--- src/rtl/mac_serial_pkg.sv ---
// Shared types and helpers for the multibit-serial MAC: FSM states and the
// precision-to-chunk-count rule used by both the controller and the datapath checks.
package mac_serial_pkg;

    typedef enum logic [1:0] {IDLE, SHIFT, DRAIN, FLUSH} state_t;

    localparam int CFG_MAX = 8;

    // Each set config bit halves the active weight width; never fewer than one chunk.
    function automatic int act_chunks(input logic [CFG_MAX-1:0] cfg,
                                      input int w_width, input int n_width);
        int pop;
        int nc;
        pop = 0;
        for (int i = 0; i < CFG_MAX; i++) pop += int'(cfg[i]);
        nc = (w_width >> pop) / n_width;
        return (nc < 1) ? 1 : nc;
    endfunction

    function automatic logic is_thermo(input logic [CFG_MAX-1:0] cfg);
        return (cfg & (cfg + CFG_MAX'(1))) == '0;
    endfunction

endpackage

--- src/rtl/mac_serial_slicer.sv ---
// Weight chunk mux: picks the cnt-th N_WIDTH-bit slice of the held weight, LSB first.
module mac_serial_slicer #(
    parameter int W_WIDTH = 8,
    parameter int N_WIDTH = 2,
    parameter int CNT_W   = 2
) (
    input  logic [W_WIDTH-1:0] w_reg,
    input  logic [CNT_W-1:0]   cnt,
    output logic [N_WIDTH-1:0] chunk
);
    localparam int NCH = W_WIDTH / N_WIDTH;

    logic [NCH-1:0][N_WIDTH-1:0] w_chunks;

    assign w_chunks = w_reg[NCH*N_WIDTH-1:0];

    always_comb begin
        chunk = '0;
        for (int i = 0; i < NCH; i++)
            if (cnt == CNT_W'(i)) chunk = w_chunks[i];
    end

endmodule

--- src/rtl/mac_serial_ctrl.sv ---
// Drive side of the multibit-serial MAC: accepts (weight, activation) pairs, issues
// weight chunks LSB-first and sequences fsm_accu/fsm_last/accu_en/mac_clr/z_valid.
module mac_serial_ctrl
    import mac_serial_pkg::*;
#(
    parameter int W_WIDTH        = 8,
    parameter int A_WIDTH        = 8,
    parameter int N_WIDTH        = 2,
    parameter int CONFIG_W_WIDTH = 2,
    parameter int PLUS_WIDTH     = 4
) (
    input  logic                      clk,
    input  logic                      rst,
    input  logic [CONFIG_W_WIDTH-1:0] config_w,
    input  logic                      in_valid,
    output logic                      in_ready,
    input  logic [W_WIDTH-1:0]        in_w,
    input  logic [A_WIDTH-1:0]        in_a,
    input  logic                      in_last,
    output logic [N_WIDTH-1:0]        w_serial,
    output logic [A_WIDTH-1:0]        a,
    output logic                      fsm_accu,
    output logic                      fsm_last,
    output logic                      accu_en,
    output logic                      mac_clr,
    output logic                      z_valid,
    output logic                      acc_ovf,
    output logic                      cfg_err
);
    localparam int NCH   = W_WIDTH / N_WIDTH;
    localparam int CNT_W = (NCH > 1) ? $clog2(NCH) : 1;
    localparam int ACC_W = PLUS_WIDTH + 1;
    localparam logic [ACC_W-1:0] ACC_MAX = ACC_W'(1) << PLUS_WIDTH;

    state_t                    state, state_nxt;
    logic [W_WIDTH-1:0]        w_reg;
    logic [A_WIDTH-1:0]        a_reg;
    logic                      last_reg;
    logic [CNT_W-1:0]          cnt;
    logic [CNT_W-1:0]          last_cnt;
    logic [CONFIG_W_WIDTH-1:0] cfg_reg;
    logic                      first_reg;
    logic [ACC_W-1:0]          acc_cnt;
    logic [N_WIDTH-1:0]        chunk;
    logic                      final_chunk;
    logic                      accept;

    mac_serial_slicer #(
        .W_WIDTH (W_WIDTH),
        .N_WIDTH (N_WIDTH),
        .CNT_W   (CNT_W)
    ) u_slicer (
        .w_reg (w_reg),
        .cnt   (cnt),
        .chunk (chunk)
    );

    always_comb begin
        last_cnt = CNT_W'(act_chunks(CFG_MAX'(cfg_reg), W_WIDTH, N_WIDTH) - 1);
    end

    assign final_chunk = (state == SHIFT) && (cnt == last_cnt);
    assign accept      = in_valid & in_ready;
    assign w_serial    = (state == SHIFT) ? chunk : '0;
    assign a           = a_reg;

    always_comb begin
        state_nxt = state;
        in_ready  = 1'b0;
        fsm_accu  = 1'b0;
        fsm_last  = 1'b0;
        z_valid   = 1'b0;
        mac_clr   = 1'b0;
        case (state)
            IDLE: begin
                in_ready = 1'b1;
                if (in_valid) state_nxt = SHIFT;
            end
            SHIFT: begin
                fsm_accu = (cnt == '0);
                fsm_last = final_chunk;
                // Accepting on the final chunk keeps back-to-back items bubble-free.
                in_ready = final_chunk & ~last_reg;
                if (final_chunk) state_nxt = (in_valid & ~last_reg) ? SHIFT : DRAIN;
            end
            DRAIN: begin
                if (last_reg) begin
                    state_nxt = FLUSH;
                end else begin
                    in_ready  = 1'b1;
                    state_nxt = in_valid ? SHIFT : IDLE;
                end
            end
            FLUSH: begin
                z_valid   = 1'b1;
                mac_clr   = 1'b1;
                state_nxt = IDLE;
            end
            default: state_nxt = IDLE;
        endcase
    end

    always_ff @(posedge clk) begin
        if (rst) begin
            state     <= IDLE;
            w_reg     <= '0;
            a_reg     <= '0;
            last_reg  <= 1'b0;
            cnt       <= '0;
            cfg_reg   <= '0;
            first_reg <= 1'b1;
            acc_cnt   <= '0;
            accu_en   <= 1'b0;
            acc_ovf   <= 1'b0;
            cfg_err   <= 1'b0;
        end else begin
            state   <= state_nxt;
            // z picks up the finished product one edge after its final chunk.
            accu_en <= final_chunk;
            if (accept) begin
                w_reg     <= in_w;
                a_reg     <= in_a;
                last_reg  <= in_last;
                cnt       <= '0;
                first_reg <= 1'b0;
                if (first_reg) begin
                    cfg_reg <= config_w;
                    if (!is_thermo(CFG_MAX'(config_w))) cfg_err <= 1'b1;
                end
                if (acc_cnt == ACC_MAX) acc_ovf <= 1'b1;
                else                    acc_cnt <= acc_cnt + ACC_W'(1);
            end else if ((state == SHIFT) && !final_chunk) begin
                cnt <= cnt + CNT_W'(1);
            end
            if (state == FLUSH) begin
                acc_cnt   <= '0;
                first_reg <= 1'b1;
            end
        end
    end

endmodule

--- config.mk ---
export PLATFORM = ihp-sg13g2
export DESIGN_NAME = mac_serial_ctrl
export DESIGN_NICKNAME = d
export VERILOG_FILES = /design/src/rtl/mac_serial_pkg.sv /design/src/rtl/mac_serial_slicer.sv /design/src/rtl/mac_serial_ctrl.sv
export SDC_FILE = /design/constraint.sdc
export NUM_CORES = 1
export LEC_CHECK = 0
export CORE_UTILIZATION = 51
export DETAILED_ROUTE_END_ITERATION = 10
export DONT_BUFFER_PORTS = 1
export PLACE_DENSITY_LB_ADDON = 0.3
export SLEW_MARGIN = 20
export SYNTH_ARGS = -nofsm -noshare
export SYNTH_HDL_FRONTEND = slang
export SYNTH_SLANG_ARGS = --single-unit
--- constraint.sdc ---
create_clock -name clk -period 1.4 [get_ports clk]
set_input_delay 0.14 -clock clk [delete_from_list [all_inputs] [get_ports clk]]
set_output_delay 0.14 -clock clk [all_outputs]
set_load 0.01 [all_outputs]
==> flow_summary.toml, run 1 <==
[status]
status = "completed"

[routing]
drtIter0Drc = 117
wl_um = 5990
viasPerCell = 6.08
drtAntennaViolNets = 0
via_count = 1452
wire_per_inst_um = 25.1
wl_metal4_um = 116
wl_metal3_um = 2580
drt-metal2-wl_um = 3300
drt_first_pass_iters = 4
drc_errors = 0

[worst_setup_path]
required_ns = 1.48
cpMaxStageDelayCell = "dfrbpq_2"
crit_top_cell = "buf_2"
path_buf_inv = 3
worstSetupEndpointType = "flop"
arrival_ns = 1.38
critPathKind = "flop to flop"
crit_chain = "nor2b_1, a22oi_1, buf_2, a21oi_2, buf_1, buf_2, o21ai_1, a21oi_1"
crit_fanout = 8
slowest_delay_ns = 0.25
crit_path_start_kind = "flop"
crit_family = "buffers and inverters"

[synthesis]
synthMuxAreaShare_pct = 5.90
synth_area_mm2 = 0.00314
synth_top_area_cell = "dfrbpq_1"
syn_inst = 189
synth-compound-area-share_pct = 17.7
synth-simple-area-share_pct = 19.7
yosysMostFrequentCell = "dfrbpq_1"
synth_warnings = 1
synth_xor_area_share_pct = 0.925
synth_top_area_share_pct = 50.0
ys.flop_type = "dfrbpq_1"
synth_comb_area_leader = "simple AND/OR/NAND/NOR gates"
yosys-top-cells-count = "dfrbpq_1 (32), a21oi_1 (28), o21ai_1 (26)"
synth_seq_cells = 32
netlist-cell-type-count = 27
yosys-top-cells-area = "dfrbpq_1 (50%), a21oi_1 (8.1%), o21ai_1 (7.5%)"
yosysSeqAreaShare_pct = 50.0
syn_avg_cell_area_um2 = 16.6

[floorplan]
core_area_mm2 = 0.00588
die_h_um = 113
io_pins = 40
die_w_um = 113
fp.dieArea_mm2 = 0.0129
start_util_pct = 53.4
n_tap_cell = 0
rows = 20

[placement]
place.gp.congestion = 0.500
dp_cells = 223
io_buffers = 0
dp_hpwl_um = 4490

[cells_and_area]
diodes = 0
layout.cells.non_filler = 239
synthToLayoutAreaGrowth_pct = 13.0
drive_gt1_share_pct = 7.11
fillCellCount = 331
nNetsFinal = 263

[min_path]
hold_class = "input port to flop"

[global_routing]
grt_pass1_vias = 1511
antenna_found_initial = 0
grt_pass1_wl_um = 9480
grt_max_degree = 23
grt_usage_pct = 6.81
grt_overflow = 0

[cts]
cts_buffers = 9
clkLatencyLatePin_ns = 0.21
cts_tree = "done"
clk_pin_slew_ns = 0.04
clockBufferDepth = 2
clockRootBuffer = "buf_4"
htreeDepth = 3
cts.sinks = 32

[sta]
min_period_ns = 1.30
max_freq_mhz = 771
worst_slew_pin_slew_ns = 0.236
min_period_over_period_pct = 92.7
grt_setup_unrepaired = "no"
slew_headroom_pct = 90.6
final_hold_viol_count = 0
setup_viol = 0
clock_skew_ns = 0.00521
setup-tns-final_ns = 0
drv_slew = 0
drv_fanout = 0

[power_and_ir_drop]
p_per_area_mw_per_mm2 = 547
ir_worst_vdd_v = 0.00859
total_power_mw = 1.94
p_leak_nw = 157

[run]
max_cap_violations = 0
-- logic make-up (layout without fill, tap and decap cells) --
logic type	Yosys count	in the layout
muxes	8	8
DFF	32	32
xor gates and xnor gates	2	2
and+or+nand+nor	69	69
other	1	32
buffers and inverters	18	37
AOI/OAI and AO/OA	59	59
-- layout make-up --
| cell class | count | area, µm² | share of cell area (%) |
|---|---|---|---|
| timing repair buffer | 26 | 214 | 6.04 |
| clock buffer | 9 | 131 | 3.69 |
| inverter | 2 | 10.9 | 0.307 |
| multi-input combinational | 138 | 1390 | 39.1 |
| tie | 32 | 232 | 6.55 |
| sequential | 32 | 1570 | 44.3 |
-- power breakdown --
part           switching, mW  internal [mW]
sequential            0.0309           1.30
combinational         0.0990         0.0732
clock                  0.200          0.234
total                  0.330           1.61
-- metrics by stage --
| stage | util, % | hold slack (ns) | setup slack [ns] | cell area [µm²] |
|---|---|---|---|---|
| 6_report | 60.3 | 0.0353 | 0.102 | 3540 |
| 5_1_grt | 60.3 | 0.0216 | 0.0128 | 3540 |
| 4_1_cts | 59.6 | 0.0270 | 0.000114 | 3500 |
| 3_5_place_dp | 56.8 | 0.208 | 0.0613 | 3340 |
| 3_3_place_gp | 56.8 | 0.206 | 0.176 | 3340 |
| 2_1_floorplan | - | 0.252 | 0.278 | 3360 |
-- layer usage --
layer | share of wire (%) | track usage, %
Metal5 | 0 | 0
Metal2 | 55 | 17.5
Metal3 | 43 | 10.5
Metal4 | 1.9 | 0
-- path summary, 6_finish.rpt --
path | cells past startpoint | start | end | slack [ns]
setup / recovery | 8 | cnt[1]$_SDFFE_PP0P_ | w_reg[4]$_SDFFE_PP0P_ | 0.10
hold / removal | 2 | in_w[1] | w_reg[1]$_SDFFE_PP0P_ | 0.04
setup reg to reg | 8 | cnt[1]$_SDFFE_PP0P_ | w_reg[4]$_SDFFE_PP0P_ | 0.10
hold reg to reg | 2 | first_reg$_SDFFE_PP1P_ | first_reg$_SDFFE_PP1P_ | 0.30
-- cell usage in the layout (no fill, tap or decap), drive strengths merged, types with 3 or more instances in the layout --
master,count
buf,33
tiehi,32
dfrbpq,32
a21oi,29
o21ai,26
nand3,21
nor2b,13
and2,9
nor2,8
mux2,6
nand2b,4
or2,4
nand2,4
nor4,3
a21o,3
-- repair_timing --
action / in CTS / in global routing
setup endpoints to repair: 0 / 19
gates resized for setup: 0 / 2
setup buffers: 0 / 2
hold buffers: 2 / 0
hold endpoints to repair: 22 / 0
No activity file was read; power rests on OpenSTA's default activity.
==> inputs of run 2 (changes only) <==
==> constraint.sdc (replaced) <==
create_clock -name clk -period 1.4 [get_ports clk]
set_input_delay 0.21 -clock clk [delete_from_list [all_inputs] [get_ports clk]]
set_output_delay 0.21 -clock clk [all_outputs]
set_load 0.01 [all_outputs]
==> run 2 against run 1 <==
Sequential power hardly changed. Clock power hardly changed. Global-route usage is 0.42 points lower. Wire length is 8.6% lower. Core utilization is 0.99 points lower. Die area stayed put. Power is 0.69% lower. Non-clock buffer count is 6 lower. Fmax is 0.82% higher. Combinational power is 8% lower. Sequential cell count stayed put. First-iteration DRC count is 6.0% lower. Critical endpoint is now in_ready. Largest power group unchanged.
==> flow_summary.toml, run 2 (synthesized netlist as in run 1, its figures left out) <==
[status]
status = "completed"

[floorplan]
core_area_mm2 = 0.00588
rows = 20
start_util_pct = 53.4
die_h_um = 113
n_tap_cell = 0
die_w_um = 113
fp.dieArea_mm2 = 0.0129
io_pins = 40

[routing]
drtAntennaViolNets = 0
drt_first_pass_iters = 4
drc_errors = 0
drtIter0Drc = 110
wl_um = 5470
viasPerCell = 6.09
via_count = 1420
wire_per_inst_um = 23.5

[sta]
min_period_over_period_pct = 91.9
slew_headroom_pct = 90.7
setup_viol = 0
drv_slew = 0
whs_ns = 0.0435
final_hold_viol_count = 0
worst_slew_pin_slew_ns = 0.234
drv_fanout = 0
clock_skew_ns = 0.00386
setup-tns-final_ns = 0
min_period_ns = 1.29
max_freq_mhz = 777

[cts]
clk_pin_slew_ns = 0.04
cts-hold-fix-buffers = 0
htreeDepth = 3
clockBufferDepth = 2
cts_buffers = 9
clockRootBuffer = "buf_4"
cts_tree = "done"
cts.sinks = 32
clkLatencyLatePin_ns = 0.22

[power_and_ir_drop]
ir_worst_vdd_v = 0.00536
p_per_area_mw_per_mm2 = 552
p_leak_nw = 161
total_power_mw = 1.92

[worst_setup_path]
slowest_delay_ns = 0.24
crit_family = "compound AO/OA/AOI/OAI gates"
crit_path_start_kind = "flop"
critPathKind = "flop to primary output"
arrival_ns = 1.08
cpMaxStageDelayCell = "dfrbpq_2"
crit_fanout = 7
crit_top_cell = "nor2b_1"
crit_chain = "nor2b_1, a22oi_1, buf_1, a21oi_1, nor2b_1, o21ai_1"
worstSetupEndpointType = "primary output"
path_buf_inv = 1
required_ns = 1.19

[cells_and_area]
nNetsFinal = 257
drive_gt1_share_pct = 8.15
diodes = 0
most-common-layout-cells = "tiehi (32), dfrbpq_1 (30), a21oi_1 (28)"
layout_commonest_cell = "tiehi"
synthToLayoutAreaGrowth_pct = 11.1
final_area_mm2 = 0.00349

[placement]
place.gp.congestion = 0.499
placed_area_mm2 = 0.00333
io_buffers = 0
dp_hpwl_um = 4250

[global_routing]
antenna_found_initial = 0
grt_pass1_wl_um = 8830
grt_max_degree = 32
grt_pass1_vias = 1449
grt_usage_pct = 6.39
grt_overflow = 0

[run]
max_cap_violations = 0

[min_path]
hold_class = "input port to flop"
==> run 2: report_power, final <==
part	internal [mW]	switching (mW)
Sequential	1.30	0.0305
Clock	0.234	0.201
Combinational	0.0692	0.0889
Total	1.60	0.320
==> run 2: worst paths after layout <==
kind / end / from / cells past startpoint / slack, ns
worst max-delay path: in_ready / cnt[1]$_SDFFE_PP0P_ / 6 / 0.11
worst min-delay path: accu_en$_SDFF_PP0_ / rst / 1 / 0.04
worst max register to register: w_reg[4]$_SDFFE_PP0P_ / cnt[1]$_SDFFE_PP0P_ / 8 / 0.17
worst min register to register: w_reg[2]$_SDFFE_PP0P_ / w_reg[2]$_SDFFE_PP0P_ / 2 / 0.30
==> run 2: final cells by class <==
| class | count | area (µm²) |
|---|---|---|
| inverters | 2 | 10.9 |
| flip-flops and latches | 32 | 1570 |
| multi-input cells | 138 | 1390 |
| tie cells | 32 | 232 |
| fillers | 333 | 2390 |
| repair buffers | 20 | 154 |
| clock buffers | 9 | 131 |
==> run 2: routing by layer <==
metal,routed length [µm],vias up,GRT usage (%)
Metal1,-,746,-
Metal2,2940,653,16.0
Metal3,2420,19,10.2
Metal4,81,2,0
Metal5,25,-,0
==> run 2: per-stage QoR <==
step	worst slack (ns)	utilization [%]	cells
6_report	0.113	59.3	233
5_1_grt	-0.000363	59.3	233
4_1_cts	0.00175	58.9	231
3_5_place_dp	0.0422	56.7	222
3_3_place_gp	0.177	56.7	222
2_1_floorplan	0.278	-	220
==> run 2: repair_timing <==
| action | in CTS | in global routing |
|---|---|---|
| resized for setup | 1 | 3 |
| setup buffers | 0 | 2 |
| pin swaps | 0 | 3 |
| endpoints found under the setup margin | 1 | 3 |
==> inputs of run 3 (changes only) <==
==> constraint.sdc (replaced) <==
create_clock -name clk -period 1.14 [get_ports clk]
set_input_delay 0.171 -clock clk [delete_from_list [all_inputs] [get_ports clk]]
set_output_delay 0.171 -clock clk [all_outputs]
set_load 0.01 [all_outputs]
==> run 3 against run 2 <==
Non-clock buffer count is 18 higher. The run now ends with fanout limit, setup timing unresolved. Via count is 7.0% higher. Global-route usage is 0.47 points higher. Critical path type unchanged. Clock power is 23% higher. Setup slack worse by 0.19 ns. Clock skew hardly changed. Critical path depth is 1 higher.
==> flow_summary.toml, run 3 (synthesized netlist as in run 1, its figures left out) <==
[min_path]
hp-start = "in_w[1]"
hold_class = "input port to flop"

[power_and_ir_drop]
p_per_area_mw_per_mm2 = 646
switching_share_pct = 17.3
intPower_mw = 1.99
p_clk_share_pct = 22.3
seqPwrFrac_pct = 67.9
ir_worst_vdd_v = 0.00852
p_sw_mw = 0.416
total_power_mw = 2.41
combPwrFrac_pct = 9.8
p_leak_nw = 151

[cells_and_area]
layout.cells.non_filler = 251
drive_gt1_share_pct = 16.3
diodes = 0
nNetsFinal = 275
postLayoutCoreUtil_pct = 63.4
most-common-layout-cells = "tiehi (32), dfrbpq_1 (28), o21ai_1 (26), a21oi_1 (26), nand3_1 (21)"
fillCellCount = 316
synthToLayoutAreaGrowth_pct = 18.8
layout_commonest_cell = "tiehi"

[floorplan]
n_tap_cell = 0
fp.dieArea_mm2 = 0.0129
io_pins = 40
core_area_mm2 = 0.00588
die_w_um = 113
die_h_um = 113
start_util_pct = 53.4
rows = 20

[status]
status = "complete, but fails checks"
failed_checks = "fanout limit, setup timing"

[routing]
via_count = 1520
top_layer = "Metal4"
drt-metal2-wl_um = 3250
wire_per_inst_um = 24.7
wl_um = 6190
drc_errors = 0
wl_metal4_um = 298
drt_first_pass_iters = 4
viasPerCell = 6.06
wl_metal3_um = 2650
drtIter0Drc = 121
drtAntennaViolNets = 0

[sta]
setup_viol = 20
drv_fanout = 1
min_period_ns = 1.21
drv_slew = 0
min_period_over_period_pct = 106
final_hold_viol_count = 0
clock_skew_ns = 0.00400
fin_ws_ns = -0.0726
worst_slew_pin_slew_ns = 0.314
max_freq_mhz = 825
slew_headroom_pct = 87.5
grt_setup_unrepaired = "yes"

[placement]
io_buffers = 0
dp_hpwl_um = 4440
place.gp.congestion = 0.514
dp_cells = 226

[cts]
clk_pin_slew_ns = 0.04
cts.sinks = 32
htreeDepth = 3
clockBufferDepth = 2
cts_buffers = 9
clkLatencyLatePin_ns = 0.22
cts_tree = "done"
clockRootBuffer = "buf_4"

[global_routing]
antenna_found_initial = 0
grt_max_degree = 32
grt_usage_pct = 6.87
grt_pass1_vias = 1485
grt_pass1_wl_um = 9460
grt_overflow = 0

[worst_setup_path]
crit_fanout = 4
r2r-start = "cnt[0]$_SDFFE_PP0P_"
required_ns = 0.97
critPathKind = "flop to primary output"
crit_path_start_kind = "flop"
worstSetupEndpointType = "primary output"
crit_start = "cnt[0]$_SDFFE_PP0P_"
arrival_ns = 1.04

[run]
max_cap_violations = 0
==> run 3: stage by stage <==
step / setup TNS, ns / area, µm² / hold slack (ns) / worst slack, ns
detailed placement: 0 / 3370 / 0.240 / 0.00970
floorplan: 0 / 3360 / 0.271 / 0.0178
global route: -3.13 / 3730 / 0.0468 / -0.184
CTS: -0.0531 / 3600 / 0.00547 / -0.0249
global placement: 0 / 3370 / 0.237 / 0.0492
finish: -0.581 / 3730 / 0.0637 / -0.0726
==> run 3: metal layers <==
| metal | track usage (%) | up-vias |
|---|---|---|
| Metal5 | 0 | - |
| Metal2 | 17.3 | 689 |
| Metal1 | - | 783 |
| Metal3 | 10.7 | 48 |
| Metal4 | 0.264 | 0 |
==> run 3: repair_timing <==
action	4_1_cts	5_1_grt
setup buffers	8	5
gates cloned	0	0
hold buffers	0	3
gates resized for setup	14	10
pin swaps	4	3
setup endpoints to repair	7	30
endpoints found under the hold margin	0	13
==> run 3: worst max-delay path, cell delays in order, from the launching register on <==
cell,delay [ns]
dfrbpq_2,0.20
buf_1,0.08
nor2b_2,0.03
o21ai_1,0.13
buf_2,0.14
buf_1,0.08
a21oi_2,0.07
buf_2,0.10
==> run 3: power groups by stage <==
| stage | registers, mW | logic (mW) | clock network, mW |
|---|---|---|---|
| 2_1_floorplan | 1.64 | 0.169 | 0 |
| 3_3_place_gp | 1.65 | 0.188 | 0 |
| 3_5_place_dp | 1.65 | 0.195 | 0 |
| 4_1_cts | 1.64 | 0.206 | 0.554 |
| 5_1_grt | 1.64 | 0.265 | 0.609 |
| 6_report | 1.64 | 0.235 | 0.537 |
==> run 3: cell type report <==
class	instances	area [µm²]	area share, %
tie	32	232	6.23
multi-input combinational	138	1430	38.3
clock buffer	9	131	3.51
timing repair buffer	38	350	9.40
sequential	32	1570	42.3
inverter	2	10.9	0.292
==> run 3: final timing paths <==
check                                 to  slack, ns  cells past startpoint
hold / removal     w_reg[1]$_SDFFE_PP0P_       0.06                      2
setup reg to reg     cnt[1]$_SDFFE_PP0P_      -0.06                      8
setup / recovery                fsm_last      -0.07                      7
hold reg to reg   first_reg$_SDFFE_PP1P_       0.30                      2
